## config.mk

```make
export PLATFORM = asap7
export DESIGN_NAME = vector3s_to_float
export DESIGN_NICKNAME = d
export VERILOG_FILES = /design/src/rtl/vector3s_to_float.sv
export SDC_FILE = /design/constraint.sdc
export NUM_CORES = 1
export LEC_CHECK = 0
export ABC_CLOCK_PERIOD_IN_PS = 480
export BUFFER_PORTS_ARGS = -buffer_cell BUFx3_ASAP7_75t_R
export CORE_AREA = 3 3 25.8 26
export CORNER = TC
export CTS_CLUSTER_DIAMETER = 5
export CTS_CLUSTER_SIZE = 10
export DETAILED_ROUTE_END_ITERATION = 10
export DIE_AREA = 0 0 28.8 29
export PLACE_DENSITY = 0.52
export SETUP_SLACK_MARGIN = 5.0
export SYNTH_ARGS = -nofsm -noshare
export SYNTH_HDL_FRONTEND = slang
export SYNTH_SLANG_ARGS = --single-unit
```

## constraint.sdc

```tcl
# times in ps, capacitances in fF
create_clock -name clk -period 480 [get_ports clk]
set_clock_uncertainty 20 [all_clocks]
set_input_delay 72 -clock clk [delete_from_list [all_inputs] [get_ports clk]]
set_output_delay 72 -clock clk [all_outputs]
set_load 2 [all_outputs]
```

## src/rtl/vector3s_to_float.sv

```systemverilog
// Serial converter from three signed Q12.20 components to IEEE-754 binary32 words.
// A single normalizer handles x, y, z in turn; the leading-zero search moves one bit per cycle.
module vector3s_to_float (
    input  logic        clk,
    input  logic        rst_n,
    input  logic        in_valid,
    output logic        in_ready,
    input  logic [95:0] in_point,
    output logic        out_valid,
    input  logic        out_ready,
    output logic [31:0] out_x,
    output logic [31:0] out_y,
    output logic [31:0] out_z,
    output logic [2:0]  dbg_state_o
);

    typedef enum logic [2:0] {
        S_IDLE  = 3'd0,
        S_ABS   = 3'd1,
        S_SHIFT = 3'd2,
        S_PACK  = 3'd3,
        S_DONE  = 3'd4
    } state_e;

    // Handshake: a transfer happens on a rising edge where valid and ready are both 1;
    // in_ready is high only in IDLE, out_valid only in DONE, and both are registered.

    state_e      state_q;
    logic [95:0] point_q;
    logic [1:0]  comp_q;
    logic        sign_q;
    logic [31:0] mag_q;
    logic [4:0]  lz_q;
    logic [31:0] out_x_q, out_y_q, out_z_q;
    logic        in_ready_q, out_valid_q;

    logic [31:0] cur_comp;
    logic [31:0] abs_mag;
    logic        round_up;
    logic [23:0] mant_r;
    logic [7:0]  exp_w;
    logic [31:0] pack_word;

    always_comb begin
        cur_comp = point_q[31:0];
        case (comp_q)
            2'd0:    cur_comp = point_q[95:64];
            2'd1:    cur_comp = point_q[63:32];
            default: cur_comp = point_q[31:0];
        endcase
        // 0x80000000 negates to itself, which is the correct unsigned magnitude.
        abs_mag = cur_comp[31] ? (~cur_comp + 32'd1) : cur_comp;

        round_up  = mag_q[7] && ((|mag_q[6:0]) || mag_q[8]);
        mant_r    = {1'b0, mag_q[30:8]} + {23'd0, round_up};
        exp_w     = 8'd138 - {3'b000, lz_q} + {7'd0, mant_r[23]};
        pack_word = (mag_q == 32'd0) ? 32'd0 : {sign_q, exp_w, mant_r[22:0]};
    end

    always_ff @(posedge clk or negedge rst_n) begin
        if (!rst_n) begin
            state_q     <= S_IDLE;
            point_q     <= 96'd0;
            comp_q      <= 2'd0;
            sign_q      <= 1'b0;
            mag_q       <= 32'd0;
            lz_q        <= 5'd0;
            out_x_q     <= 32'd0;
            out_y_q     <= 32'd0;
            out_z_q     <= 32'd0;
            in_ready_q  <= 1'b1;
            out_valid_q <= 1'b0;
        end else begin
            case (state_q)
                S_IDLE: begin
                    if (in_valid && in_ready_q) begin
                        point_q    <= in_point;
                        comp_q     <= 2'd0;
                        in_ready_q <= 1'b0;
                        state_q    <= S_ABS;
                    end
                end
                S_ABS: begin
                    sign_q <= cur_comp[31];
                    mag_q  <= abs_mag;
                    lz_q   <= 5'd0;
                    // Already-normalized magnitudes skip SHIFT so it lasts exactly lz cycles.
                    if (abs_mag == 32'd0 || abs_mag[31]) begin
                        state_q <= S_PACK;
                    end else begin
                        state_q <= S_SHIFT;
                    end
                end
                S_SHIFT: begin
                    mag_q <= {mag_q[30:0], 1'b0};
                    lz_q  <= lz_q + 5'd1;
                    if (mag_q[30]) begin
                        state_q <= S_PACK;
                    end
                end
                S_PACK: begin
                    case (comp_q)
                        2'd0:    out_x_q <= pack_word;
                        2'd1:    out_y_q <= pack_word;
                        default: out_z_q <= pack_word;
                    endcase
                    if (comp_q == 2'd2) begin
                        out_valid_q <= 1'b1;
                        state_q     <= S_DONE;
                    end else begin
                        comp_q  <= comp_q + 2'd1;
                        state_q <= S_ABS;
                    end
                end
                S_DONE: begin
                    if (out_ready) begin
                        out_valid_q <= 1'b0;
                        in_ready_q  <= 1'b1;
                        state_q     <= S_IDLE;
                    end
                end
                default: begin
                    state_q     <= S_IDLE;
                    in_ready_q  <= 1'b1;
                    out_valid_q <= 1'b0;
                end
            endcase
        end
    end

    assign in_ready    = in_ready_q;
    assign out_valid   = out_valid_q;
    assign out_x       = out_x_q;
    assign out_y       = out_y_q;
    assign out_z       = out_z_q;
    assign dbg_state_o = state_q;

endmodule

```

==> Word level (Yosys, flattened, before mapping) <==
Cells that the tools add are included.
{ "totals": {"register_bits": 237, "out_inout_bits": 101} }
{ "classes": {"reduce_logical": 22, "n_addsub": 6, "n_eq_ne": 11, "muxes": 20, "bitwise_logic": 4} }
{ "ops": {"columns": ["cell", "count"], "rows": [
  ["32-bit case mux with 2 select lines", 2],
  ["32-bit zero test", 2],
  ["32-bit two-way mux", 2],
  ["32-bit by 1-bit adder with 32-bit output (second input constant)", 1],
  ["32-bit inverter", 1],
  ["23-bit by 1-bit adder with 24-bit output", 1],
  ["3-bit case mux with 5 select lines", 1],
  ["3-bit two-way mux", 4],
  ["3-bit AND reduction", 4],
  ["2-bit != test (second input constant)", 5],
  ["5-bit case mux with 2 select lines", 1],
  ["8-bit by 1-bit adder with 8-bit output", 1],
  ["2-bit AND reduction", 4],
  ["8-bit by 5-bit subtractor with 8-bit output (first input constant)", 1],
  ["7-bit OR reduction", 1],
  ["3-bit by 2-bit equality test with 1-bit output (second input constant)", 2],
  ["1-bit case mux with 3 select lines", 2],
  ["3-bit OR reduction", 2],
  ["5-bit by 1-bit adder with 5-bit output (second input constant)", 1],
  ["1-bit two-way mux", 5],
  ["2-bit two-way mux", 2],
  ["2-bit case mux with 2 select lines", 1],
  ["2-bit nonzero test", 2],
  ["3-bit by 1-bit equality test with 1-bit output (second input constant)", 1],
  ["other kinds (10)", 14]
]} }

==> Longest topological paths before layout <==
Gate-level depths: netlist of the first run.
{ "depth": {"word_depth": 9, "mapped_depth": 11} }

==> Worst setup path after synthesis of the first run <==
No wires, ideal clock.
{ "synth_timing": {"kind": "register to register", "startpoint": "register mag_q[10]", "endpoint": "register out_y_q[22] (netlist: out_y[22])", "arrival_ps": 412.2, "period_less_slack_ps": 451.0, "path_buffers": 0, "path_slack_ps": 29.0, "stages_incl_launch_ff": 9, "path_cell_list": "DFFASRHQNx1 -> OR5x1 -> OR4x1 -> OR3x1 -> OR4x1 -> OR2x2 -> OR3x1 -> XOR2x2 -> AO21x2"} }
{ "synth_via": {"elab_chain_len": 2, "elab_cells_between_ends": 3, "cone_classes": "add/sub: 1; mux: 1; reduce/logical: 1"} }
{ "synth_lines": {"columns": ["element", "line_no", "rtl"], "rows": [
  ["from (decl)", "32", "logic [31:0] mag_q;"],
  ["from (signal assigned)", "85", "mag_q <= abs_mag;"],
  ["from (signal assigned)", "95", "mag_q <= {mag_q[30:0], 1'b0};"],
  ["23-bit by 1-bit adder with 24-bit output / 32-bit zero test (equally long branches)", "55, 57", null],
  ["32-bit two-way mux (*)", "57", "pack_word = (mag_q == 32'd0) ? 32'd0 : {sign_q, exp_w, mant_r[22:0]};"],
  ["to (signal assigned)", "104", "2'd1: out_y_q <= pack_word;"],
  ["to (decl)", "34", "logic [31:0] out_x_q, out_y_q, out_z_q;"]
]} }
Every way passes the cells marked *; elsewhere a longest branch is shown, timed or not.
A chain may end at the register's enable or synchronous reset.

==> Worst setup path after layout of the first run <==
{ "layout_timing": {"startpoint": "register comp_q[0]", "endpoint": "register mag_q[31]"} }
{ "layout_via": {"elab_chain_len": 6, "elab_cells_between_ends": 7, "cone_classes": "add/sub: 1; eq/ne: 1; mux: 3; bitwise: 1; reduce/logical: 1"} }
{ "layout_lines": {"columns": ["element", "line_no", "rtl"], "rows": [
  ["from (decl)", "30", "logic [1:0] comp_q;"],
  ["from (signal assigned)", "111", "comp_q <= comp_q + 2'd1;"],
  ["2-bit by 1-bit equality test with 1-bit output / 2-bit zero test (equally long branches)", "46", "case (comp_q)"],
  ["32-bit case mux with 2 select lines (*)", "46", null],
  ["32-bit inverter", "52", "abs_mag = cur_comp[31] ? (~cur_comp + 32'd1) : cur_comp;"],
  ["32-bit by 1-bit adder with 32-bit output", "52", null],
  ["32-bit two-way mux (*)", "52", null],
  ["32-bit case mux with 2 select lines (*)", "74", "case (state_q)"]
]} }
Marked as above.

==> metrics.cfg, run 1 <==
[status]
status = finished, final reports clean

[power_and_ir_drop]
p_int_mw = 2.611
power_density_nw_per_um2 = 17200
vdd_drop_max_uv = 3640
pwr-share-comb_pct = 47.2
swShare_pct = 35.74
p_seq_share_pct = 28.7
power_switching_mw = 1.452
cellLeakagePower_nw = 168.8
p_total_mw = 4.063
clock_power_share_pct = 24.1

[global_route]
grt_pass1_wl_mm = 6.916
grt_usage_pct = 6.534
first_global_vias = 12006
grt_max_degree = 85
grt_overflow = 0

[critical_path]
reg2reg_depth = 10
r2r_start = comp_q[0]
worstPathMaxFanout = 26
rr_endpoint = mag_q[31]
critPathCaptureType = register
r2r_slack_ps = 18
arrival_ps = 505
cp.required_ps = 524
worstSetupStartpointType = register
worstSetupPathType = reg -> reg

[layout]
layout_commonest_cell = AO21x1
diodes = 0
area_growth_pct = 31.99
layout-drive-gt1-share_pct = 32.54
finish.net_count = 1926
n_fill_cell = 2730
final_cell_mix = 244 x AO21x1, 234 x DFFASRHQNx1, 234 x TIEHIx1

[timing]
finalCritPeriodShare_pct = 96.21
fin_ws_ps = 18.18
hold_viol = 0
worst_pin_slew_ps = 220.3
rsz0062_at_grt = false
finalMaxSlewViolations = 0
setup_viol = 0
min_period_ps = 461.8
slew_headroom_pct = 31.14
fin_hold_ws_ps = 5.550
max_freq_mhz = 2165
setup-tns-final_ps = 0

[synth]
synth.cell_area_um2 = 179.0
avgSynthCellArea_um2 = 0.1417
ys_seq_area_share_pct = 49.55
ys_types = 33
synth_seq_cells = 234
ys_warn_count = 1
syn_inst = 1263

[detailed_routing]
drt_iter0_drc = 380
drt_wl_total_mm = 4.592
antenna_left = 0
drc_errors = 0
routedWlPerCell_um = 2.269
vias = 13030
dr.pass1.iters = 4
viasPerCell = 6.438

[placed_design]
place_congestion = 0.5469
place_ws_ps = 25.22
port_buffers = 200
dp_hpwl_mm = 3.431

[clock_network]
cts-root-buf = BUFx8
numCtsBuffers = 40
cts_setup_buffers = 0
worstSkewPairLatency_ps = 92
clockBufferDepth = 3
path_clk_slew_ps = 11
cts.sinks = 234
cts_tree = built
cts_max_level = 2

[hold_path]
whs_path_depth = 4
hold-path-endpoint = dbg_state_o[2]
hold_class = in -> reg
worstHoldStart = out_ready

[die]
ios = 201
fp.dieH_um = 29
fp.dieW_um = 28.80
start_util_pct = 34.72
die_area_um2 = 835.2
num_rows = 84
core_um2 = 515.6

[job]
maxCapViolCount = 0

==> cells in the mapped netlist <==
cell type      n  area share, %
AND3x1        62            3.0
OA22x2         2           0.16
AND5x1         2           0.13
AOI221x1       1           0.11
OR2x2         22            1.1
NOR2x1       176            8.6
OA31x2         3           0.37
BUFx4f         1          0.065
AO22x1         2           0.15
OAI22x1       27            2.2
BUFx6f         1          0.081
OR3x1         19           0.93
AOI22x1        1          0.081
AO21x1       244             12
INVx1        158            3.9
OR5x1          7           0.46
XNOR2x2       26            2.3
OR4x1         22            1.3
OAI21x1       10           0.65
AND4x1         7           0.40
TIEHIx1        1          0.024
XOR2x2        23            2.1
OA21x2        18            1.0
AND2x2        18           0.88
OA211x2       33            2.2
BUFx3          4           0.20
AO32x1         2           0.13
BUFx2         89            3.6
NAND2x1       41            2.0
AO21x2         2           0.11
AOI211x1       2           0.20
DFFASRHQNx1  234             50
AOI21x1        3           0.20
==> timing repair <==
item	4_1_cts	5_1_grt
hold endpoints to repair	119	11
setup endpoints to repair	0	1
hold buffers	145	2
resized for setup	0	1
==> power by group through the flow <==
stage	sequential [mW]	clock, mW	combinational [mW]
2_1_floorplan	1.12	0	1.57
3_3_place_gp	1.18	0	1.91
3_5_place_dp	1.18	0	1.91
4_1_cts	1.17	0.989	1.94
5_1_grt	1.19	1.01	2.03
6_report	1.17	0.978	1.92
==> through the flow <==
stage,area [um2],std cells,utilization [%]
6_report,236.3,2024,45.83
5_1_grt,236.3,2024,45.83
4_1_cts,236.1,2022,45.79
3_5_place_dp,208.7,1805,40.47
3_3_place_gp,208.7,1805,40.47
2_1_floorplan,189.2,1496,-
==> logic make-up (layout without fill, tap and decap cells) <==
family	after synthesis	after routing	synth area share, %
AND/OR/NAND/NOR	376	376	18.76
AO/OA/AOI/OAI	350	350	19.46
buffers and inverters	253	613	7.826
flip-flops	234	234	49.55
XOR/XNOR	49	49	4.390
other	1	234	0.02443
==> critical path: stages, from the launching register on <==
cell and delay (ps):
DFFASRHQNx1 64, BUFx10 32, BUFx6f 30, NAND2x1 10, OA211x2 37, OR4x1 49, OR4x1 51, OR4x1 51
OR3x1 37, OA21x2 27, AOI221x1 14
==> per-layer routing <==
layer	vias up	GRT usage (%)	wire, um
M1	5047	-	-
M2	7252	14.92	1891
M3	569	11.98	2021
M4	160	3.117	452
M5	2	2.068	226
M6	0	0	0
M7	-	0	0
==> flip-flops by register name, summed over array words and instances, names as in the netlist <==
register,cells
out_valid,1
comp_q,2
out_y,31
point_q,96
sign_q,1
out_x,31
out_z,31
lz_q,5
in_ready,1
dbg_state_o,3
mag_q,32
==> final cells by class <==
cell class | instances | area [um2] | area share [%]
clock buffer | 58 | 15.09 | 6.386
clock inverter | 14 | 1.750 | 0.7404
inverter | 158 | 6.940 | 2.937
multi-input combinational | 775 | 76.27 | 32.28
sequential | 234 | 88.70 | 37.54
tap | 168 | 4.899 | 2.073
tie | 234 | 10.24 | 4.331
timing repair buffer | 383 | 32.41 | 13.72
==> worst max-delay path by stage <==
stage	start	end	slack (ps)	depth (start not counted)
6_report	comp_q[0]	mag_q[31]	18	10
4_1_cts	comp_q[0]	mag_q[31]	22	10
2_1_floorplan	mag_q[10]	out_y[22]	29	8
5_1_grt	comp_q[0]	mag_q[31]	6	10
3_3_place_gp	comp_q[0]	mag_q[31]	28	10
3_5_place_dp	comp_q[0]	mag_q[31]	25	10
No activity file was read; power rests on OpenSTA's default activity.
==> run 2: changes to the inputs <==
GPL_ROUTABILITY_DRIVEN = 0   (was not set)
RECOVER_POWER = 100   (was not set)
==> metrics.cfg, run 2 (synthesized netlist as in run 1, its figures left out) <==
[global_route]
grt_usage_pct = 6.534  ; unchanged
grt_max_degree = 85  ; unchanged
grt_overflow = 0  ; unchanged
first_global_vias = 12006  ; unchanged
grt_pass1_wl_mm = 6.916  ; unchanged

[detailed_routing]
drt_iter0_drc = 371  ; -2.4%
antenna_left = 0  ; unchanged
vias = 13056  ; +0.20%
wl_m2_mm = 1.892  ; about the same
routedWlPerCell_um = 2.271  ; about the same
wl_m3_mm = 2.023  ; about the same
drc_errors = 0  ; unchanged
dr.pass1.iters = 4  ; unchanged
wl_m4_um = 457  ; +1.1%
viasPerCell = 6.451  ; +0.20%
drt_wl_total_mm = 4.596  ; about the same

[timing]
setup_viol = 0  ; unchanged
finalMaxSlewViolations = 237  ; +237
hold_viol = 0  ; unchanged
slew_headroom_pct = -22.46  ; -54 points
min_period_ps = 459.2  ; -2.596 ps
max_freq_mhz = 2178  ; +0.57%
setup-tns-final_ps = 0  ; unchanged
finalCritPeriodShare_pct = 95.67  ; -0.54 points
rsz0062_at_grt = false
worst_pin_slew_ps = 391.9  ; +171.5 ps

[critical_path]
crit_start = comp_q[0]
cp_common_cell = OR4x1
rr_endpoint = mag_q[31]
cp.required_ps = 524  ; about the same
slowest_delay_ps = 64  ; about the same
worstPathMaxFanout = 26  ; unchanged
reg2reg_depth = 10  ; unchanged
worstSetupPathType = reg -> reg
arrival_ps = 503  ; -3 ps
r2r_slack_ps = 21  ; +3 ps
critical_path_depth = 10  ; unchanged
crit_chain = BUFx10 -> BUFx6f -> NAND2x1 -> OA211x2 -> OR4x1 -> OR4x1 -> OR4x1 -> OR3x1 -> OA21x2 -> AOI221x1
crit_slowest_cell = DFFASRHQNx1
worstSetupStartpointType = register
endpoint = mag_q[31]
r2r_start = comp_q[0]
critPathCaptureType = register
crit_buf_inv = 2  ; unchanged
cp_top_family = simple AND/OR/NAND/NOR gates

[layout]
largest_register_ffs = 96  ; unchanged
finish.net_count = 1926  ; unchanged
final_cell_mix = 269 x BUFx2, 244 x AO21x1, 234 x DFFASRHQNx1, 234 x TIEHIx1, 176 x NOR2x1
regMostFlops = point_q
top_regs = point_q: 96 flops, mag_q: 32 flops
area_growth_pct = 30.64
n_fill_cell = 2752  ; +0.81%
seqCellArea_um2 = 88.70  ; unchanged
layout-drive-gt1-share_pct = 32.49  ; -0.054 points
layout_commonest_cell = BUFx2
diodes = 0  ; unchanged
multi_input_area_um2 = 76.27  ; unchanged
instances_no_fill = 2024  ; unchanged

[die]
ios = 201  ; unchanged
core_um2 = 515.6  ; unchanged
fp.dieW_um = 28.80  ; unchanged
fp.dieH_um = 29  ; unchanged
die_area_um2 = 835.2  ; unchanged
num_rows = 84  ; unchanged
start_util_pct = 34.72  ; unchanged

[placed_design]
dp_hpwl_mm = 3.431  ; unchanged
port_buffers = 200  ; unchanged
dpl.cell_count = 1805  ; unchanged

[clock_network]
path_clk_slew_ps = 11  ; about the same
worstSkewPairLatency_ps = 92  ; about the same
cts_max_level = 2  ; unchanged
cts_tree = built
clockBufferDepth = 3  ; unchanged
cts.sinks = 234  ; unchanged
numCtsBuffers = 40  ; unchanged
cts-root-buf = BUFx8

[status]
status = complete, but fails checks
violations = slew limit

[power_and_ir_drop]
cellLeakagePower_nw = 162.0  ; -4.0%
p_total_mw = 4.011  ; -1.3%
vdd_drop_max_uv = 3467  ; -4.7%
power_density_nw_per_um2 = 17150  ; -0.27%

[hold_path]
whs_path_depth = 4  ; unchanged
hold_class = in -> reg

[job]
maxCapViolCount = 0  ; unchanged

## run 2: cell count changes in the layout (fill, tap and decap cells not counted)
cell / previous run / this run
BUFx2: 152 / 269
BUFx3: 222 / 115
BUFx6f: 10 / 2
BUFx10: 11 / 9
INVx1: 156 / 157
INVx2: 2 / 1
## run 2: worst register-to-register path: stages (launching register included)
cell         delay [ps]
DFFASRHQNx1          64
BUFx10               33
BUFx6f               39
NAND2x1              11
OA211x2              37
OR4x1                49
OR4x1                51
OR4x1                51
OR3x1                37
OA21x2               27
AOI221x1             14
## run 2: per-stage QoR
stage                     area [um2]  utilization [%]  hold WS [ps]  setup WS, ps
after global routing           233.9            45.36         2.300         5.895
after floorplan                189.2                -         25.33         28.95
after CTS                      236.1            45.79        0.4907         22.23
after detailed placement       208.7            40.47         42.70         25.22
final                          233.9            45.36         6.122         20.77
after global placement         208.7            40.47         41.80         28.19
## run 2: cell type report
| cell class | instances | area share, % |
|---|---|---|
| sequential | 234 | 37.93 |
| multi-input combinational | 775 | 32.61 |
| timing repair buffer | 383 | 12.83 |
| clock buffer | 58 | 6.452 |
| tie | 234 | 4.376 |
| inverter | 158 | 2.961 |
| tap | 168 | 2.095 |
| clock inverter | 14 | 0.7481 |
## run 2: layer usage
metal / GRT usage (%) / vias up / share of wire, %
M1: - / 5047 / -
M2: 14.92 / 7247 / 41
M3: 11.98 / 600 / 44
M4: 3.117 / 160 / 9.9
M5: 2.068 / 2 / 4.9
M6: 0 / 0 / 0
M7: 0 / - / 0
## run 2: power by group
group	internal, mW	total, mW	switching (mW)
sequential	0.943	1.17	0.223
combinational	0.955	1.87	0.911
clock	0.665	0.978	0.313
total	2.56	4.01	1.45
## run 2: how the worst min path moves through the flow
stage                 startpoint              to  slack [ps]
floorplan                  rst_n        in_ready          25
global placement        in_ready        in_ready          42
detailed placement      in_ready        in_ready          43
CTS                 in_point[94]     point_q[94]         0.5
global route           out_ready  dbg_state_o[2]           2
finish                 out_ready  dbg_state_o[2]           6
## run 2: timing repair
action                                 in CTS  in global routing
resized for setup                           0                  1
setup buffers                               0                  0
endpoints found under the hold margin     119                 11
hold buffers                              145                  2
setup endpoints to repair                   0                  1
==> run 3: changes to the inputs <==
==> constraint.sdc (replaced) <==
# times in ps, capacitances in fF
create_clock -name clk -period 480 [get_ports clk]
set_clock_uncertainty 20 [all_clocks]
set_input_delay 144 -clock clk [delete_from_list [all_inputs] [get_ports clk]]
set_output_delay 144 -clock clk [all_outputs]
set_load 2 [all_outputs]
==> metrics.cfg, run 3 (synthesized netlist as in run 1, its figures left out) <==
[critical_path]
arrival_ps = 503  ; about the same
worstSetupStartpointType = register
cp_top_family = simple AND/OR/NAND/NOR gates
r2r_start = comp_q[0]
worstSetupPathType = reg -> reg
r2r_slack_ps = 24  ; +3 ps
reg2reg_depth = 10  ; unchanged
cp.required_ps = 527  ; +4 ps
cp_common_cell = OR4x1
rr_endpoint = mag_q[31]
crit_slowest_cell = DFFASRHQNx1
crit_chain = BUFx10 -> BUFx3 -> NAND2x1 -> OA211x2 -> OR4x1 -> OR4x1 -> OR4x1 -> OR3x1 -> OA21x2 -> AOI221x1
crit_buf_inv = 2  ; unchanged
critPathCaptureType = register
slowest_delay_ps = 62  ; -2 ps
worstPathMaxFanout = 34  ; +31%

[die]
fp.dieH_um = 29  ; unchanged
core_um2 = 515.6  ; unchanged
start_util_pct = 34.72  ; unchanged
fp.dieW_um = 28.80  ; unchanged
num_rows = 84  ; unchanged
ios = 201  ; unchanged
die_area_um2 = 835.2  ; unchanged

[layout]
largest_register_ffs = 96  ; unchanged
layout_commonest_cell = AO21x1
top_regs = point_q: 96 flops, mag_q: 32 flops
layout-drive-gt1-share_pct = 26.92  ; -5.6 points
n_fill_cell = 2704  ; -1.7%
regMostFlops = point_q
final_cell_mix = 244 x AO21x1, 234 x DFFASRHQNx1, 234 x TIEHIx1
finish.net_count = 1784  ; -7.4%
area_growth_pct = 25.68
diodes = 0  ; unchanged

[clock_network]
path_clk_slew_ps = 10  ; about the same
postCtsHoldBufs = 0  ; -100%
numCtsBuffers = 43  ; +7.5%
cts_tree = built
ctsResizeCount = 0  ; unchanged
cts.sinks = 234  ; unchanged
cts_max_level = 2  ; unchanged
worstSkewPairLatency_ps = 96  ; +4 ps
cts-root-buf = BUFx8
cts_setup_buffers = 0  ; unchanged
clockBufferDepth = 3  ; unchanged

[timing]
hold_viol = 0  ; unchanged
setup_viol = 0  ; unchanged
worst_pin_slew_ps = 372.1  ; -19.77 ps
min_period_ps = 456.3  ; -2.945 ps
fin_hold_ws_ps = 38.03  ; +31.91 ps
rsz0062_at_grt = false
slew_headroom_pct = -16.28  ; +6.2 points
finalCritPeriodShare_pct = 95.06  ; -0.61 points
setup-tns-final_ps = 0  ; unchanged
max_freq_mhz = 2192  ; +0.65%
finalMaxSlewViolations = 202  ; -15%

[detailed_routing]
wl_m2_mm = 1.838  ; -2.9%
drt_wl_total_mm = 4.502  ; -2.0%
dr.pass1.iters = 4  ; unchanged
drc_errors = 0  ; unchanged
routedWlPerCell_um = 2.390  ; +5.2%
viasPerCell = 6.584  ; +2.1%
antenna_left = 0  ; unchanged
vias = 12404  ; -5.0%
wl_m3_mm = 1.933  ; -4.4%
wl_m4_um = 503  ; +10%
drt_iter0_drc = 275  ; -26%

[power_and_ir_drop]
p_seq_share_pct = 28.8  ; -0.3 points
p_int_mw = 2.576  ; +0.48%
swShare_pct = 36.29  ; +0.22 points
power_density_nw_per_um2 = 17970  ; +4.8%
power_switching_mw = 1.468  ; +1.4%
pwr-share-comb_pct = 45.6  ; -0.9 points
clock_power_share_pct = 25.6  ; +1.2 points
vdd_drop_max_uv = 4138  ; +19%
cellLeakagePower_nw = 154.1  ; -4.9%

[global_route]
grt_pass1_wl_mm = 6.748  ; -2.4%
grt_usage_pct = 6.391  ; -0.14 points
first_global_vias = 11350  ; -5.5%
grt_overflow = 0  ; unchanged
grt_max_degree = 80  ; -5.9%

[hold_path]
whs_path_depth = 1  ; -3
worstHoldStart = in_ready
hold_class = reg -> reg
hold-path-endpoint = in_ready

[status]
status = complete, but fails checks
violations = slew limit

[placed_design]
dp_hpwl_mm = 3.406  ; -0.71%
port_buffers = 200  ; unchanged

[job]
maxCapViolCount = 0  ; unchanged

-- run 3: cell types whose count changed in the layout (fill, tap and decap cells not counted), sizes merged --
cell,previous run,this run
INV,170,173
BUF,441,295
CKINVDC,2,5
-- run 3: layout make-up --
| type | count | area [um2] | share of cell area [%] |
|---|---|---|---|
| Sequential cell | 234 | 88.70 | 39.42 |
| Clock inverter | 20 | 3.120 | 1.387 |
| Inverter | 158 | 6.911 | 3.072 |
| Tap cell | 168 | 4.899 | 2.177 |
| Multi-Input combinational cell | 775 | 76.27 | 33.90 |
| Timing Repair Buffer | 238 | 19.44 | 8.638 |
| Clock buffer | 57 | 15.43 | 6.856 |
| Tie cell | 234 | 10.24 | 4.549 |
-- run 3: worst register-to-register path: cells and delay by family, from the launching register on --
kind	cells	stage delay [ps]
AO/OA/AOI/OAI	3	79
buffers and inverters	2	75
flip-flops	1	62
AND/OR/NAND/NOR	5	194
-- run 3: worst max-delay path by stage --
stage                         start         to  slack (ps)  cells after the start
after detailed placement  comp_q[0]  mag_q[31]          29                     10
after global routing      comp_q[0]  mag_q[31]           9                     10
after floorplan           mag_q[10]  out_y[22]          29                      8
after CTS                 comp_q[0]  mag_q[31]          24                     10
after global placement    comp_q[0]  mag_q[31]          32                     10
final                     comp_q[0]  mag_q[31]          24                     10
-- run 3: power groups by stage --
stage	combinational [mW]	sequential [mW]	clock, mW
after floorplan	1.57	1.12	0
after global placement	1.90	1.18	0
after detailed placement	1.91	1.18	0
after CTS	1.91	1.17	1.05
after global routing	1.95	1.19	1.08
final	1.84	1.17	1.03
-- run 3: metrics by stage --
step,power [mW],setup WS (ps),util (%),cells,instance area [um2]
after floorplan,2.691,28.95,-,1496,189.2
after global placement,3.077,32.36,40.50,1807,208.8
after detailed placement,3.085,28.84,40.50,1807,208.8
after CTS,4.128,24.41,44.09,1884,227.3
after global routing,4.214,8.734,43.64,1884,225.0
final,4.044,23.72,43.64,1884,225.0
-- run 3: per-layer routing --
layer	share of wire (%)	track usage [%]	vias to the layer above
M1	-	-	4765
M2	41	14.66	6926
M3	43	11.17	554
M4	11	3.562	159
M5	5.0	2.154	0
M6	0	0	0
M7	0	0	-
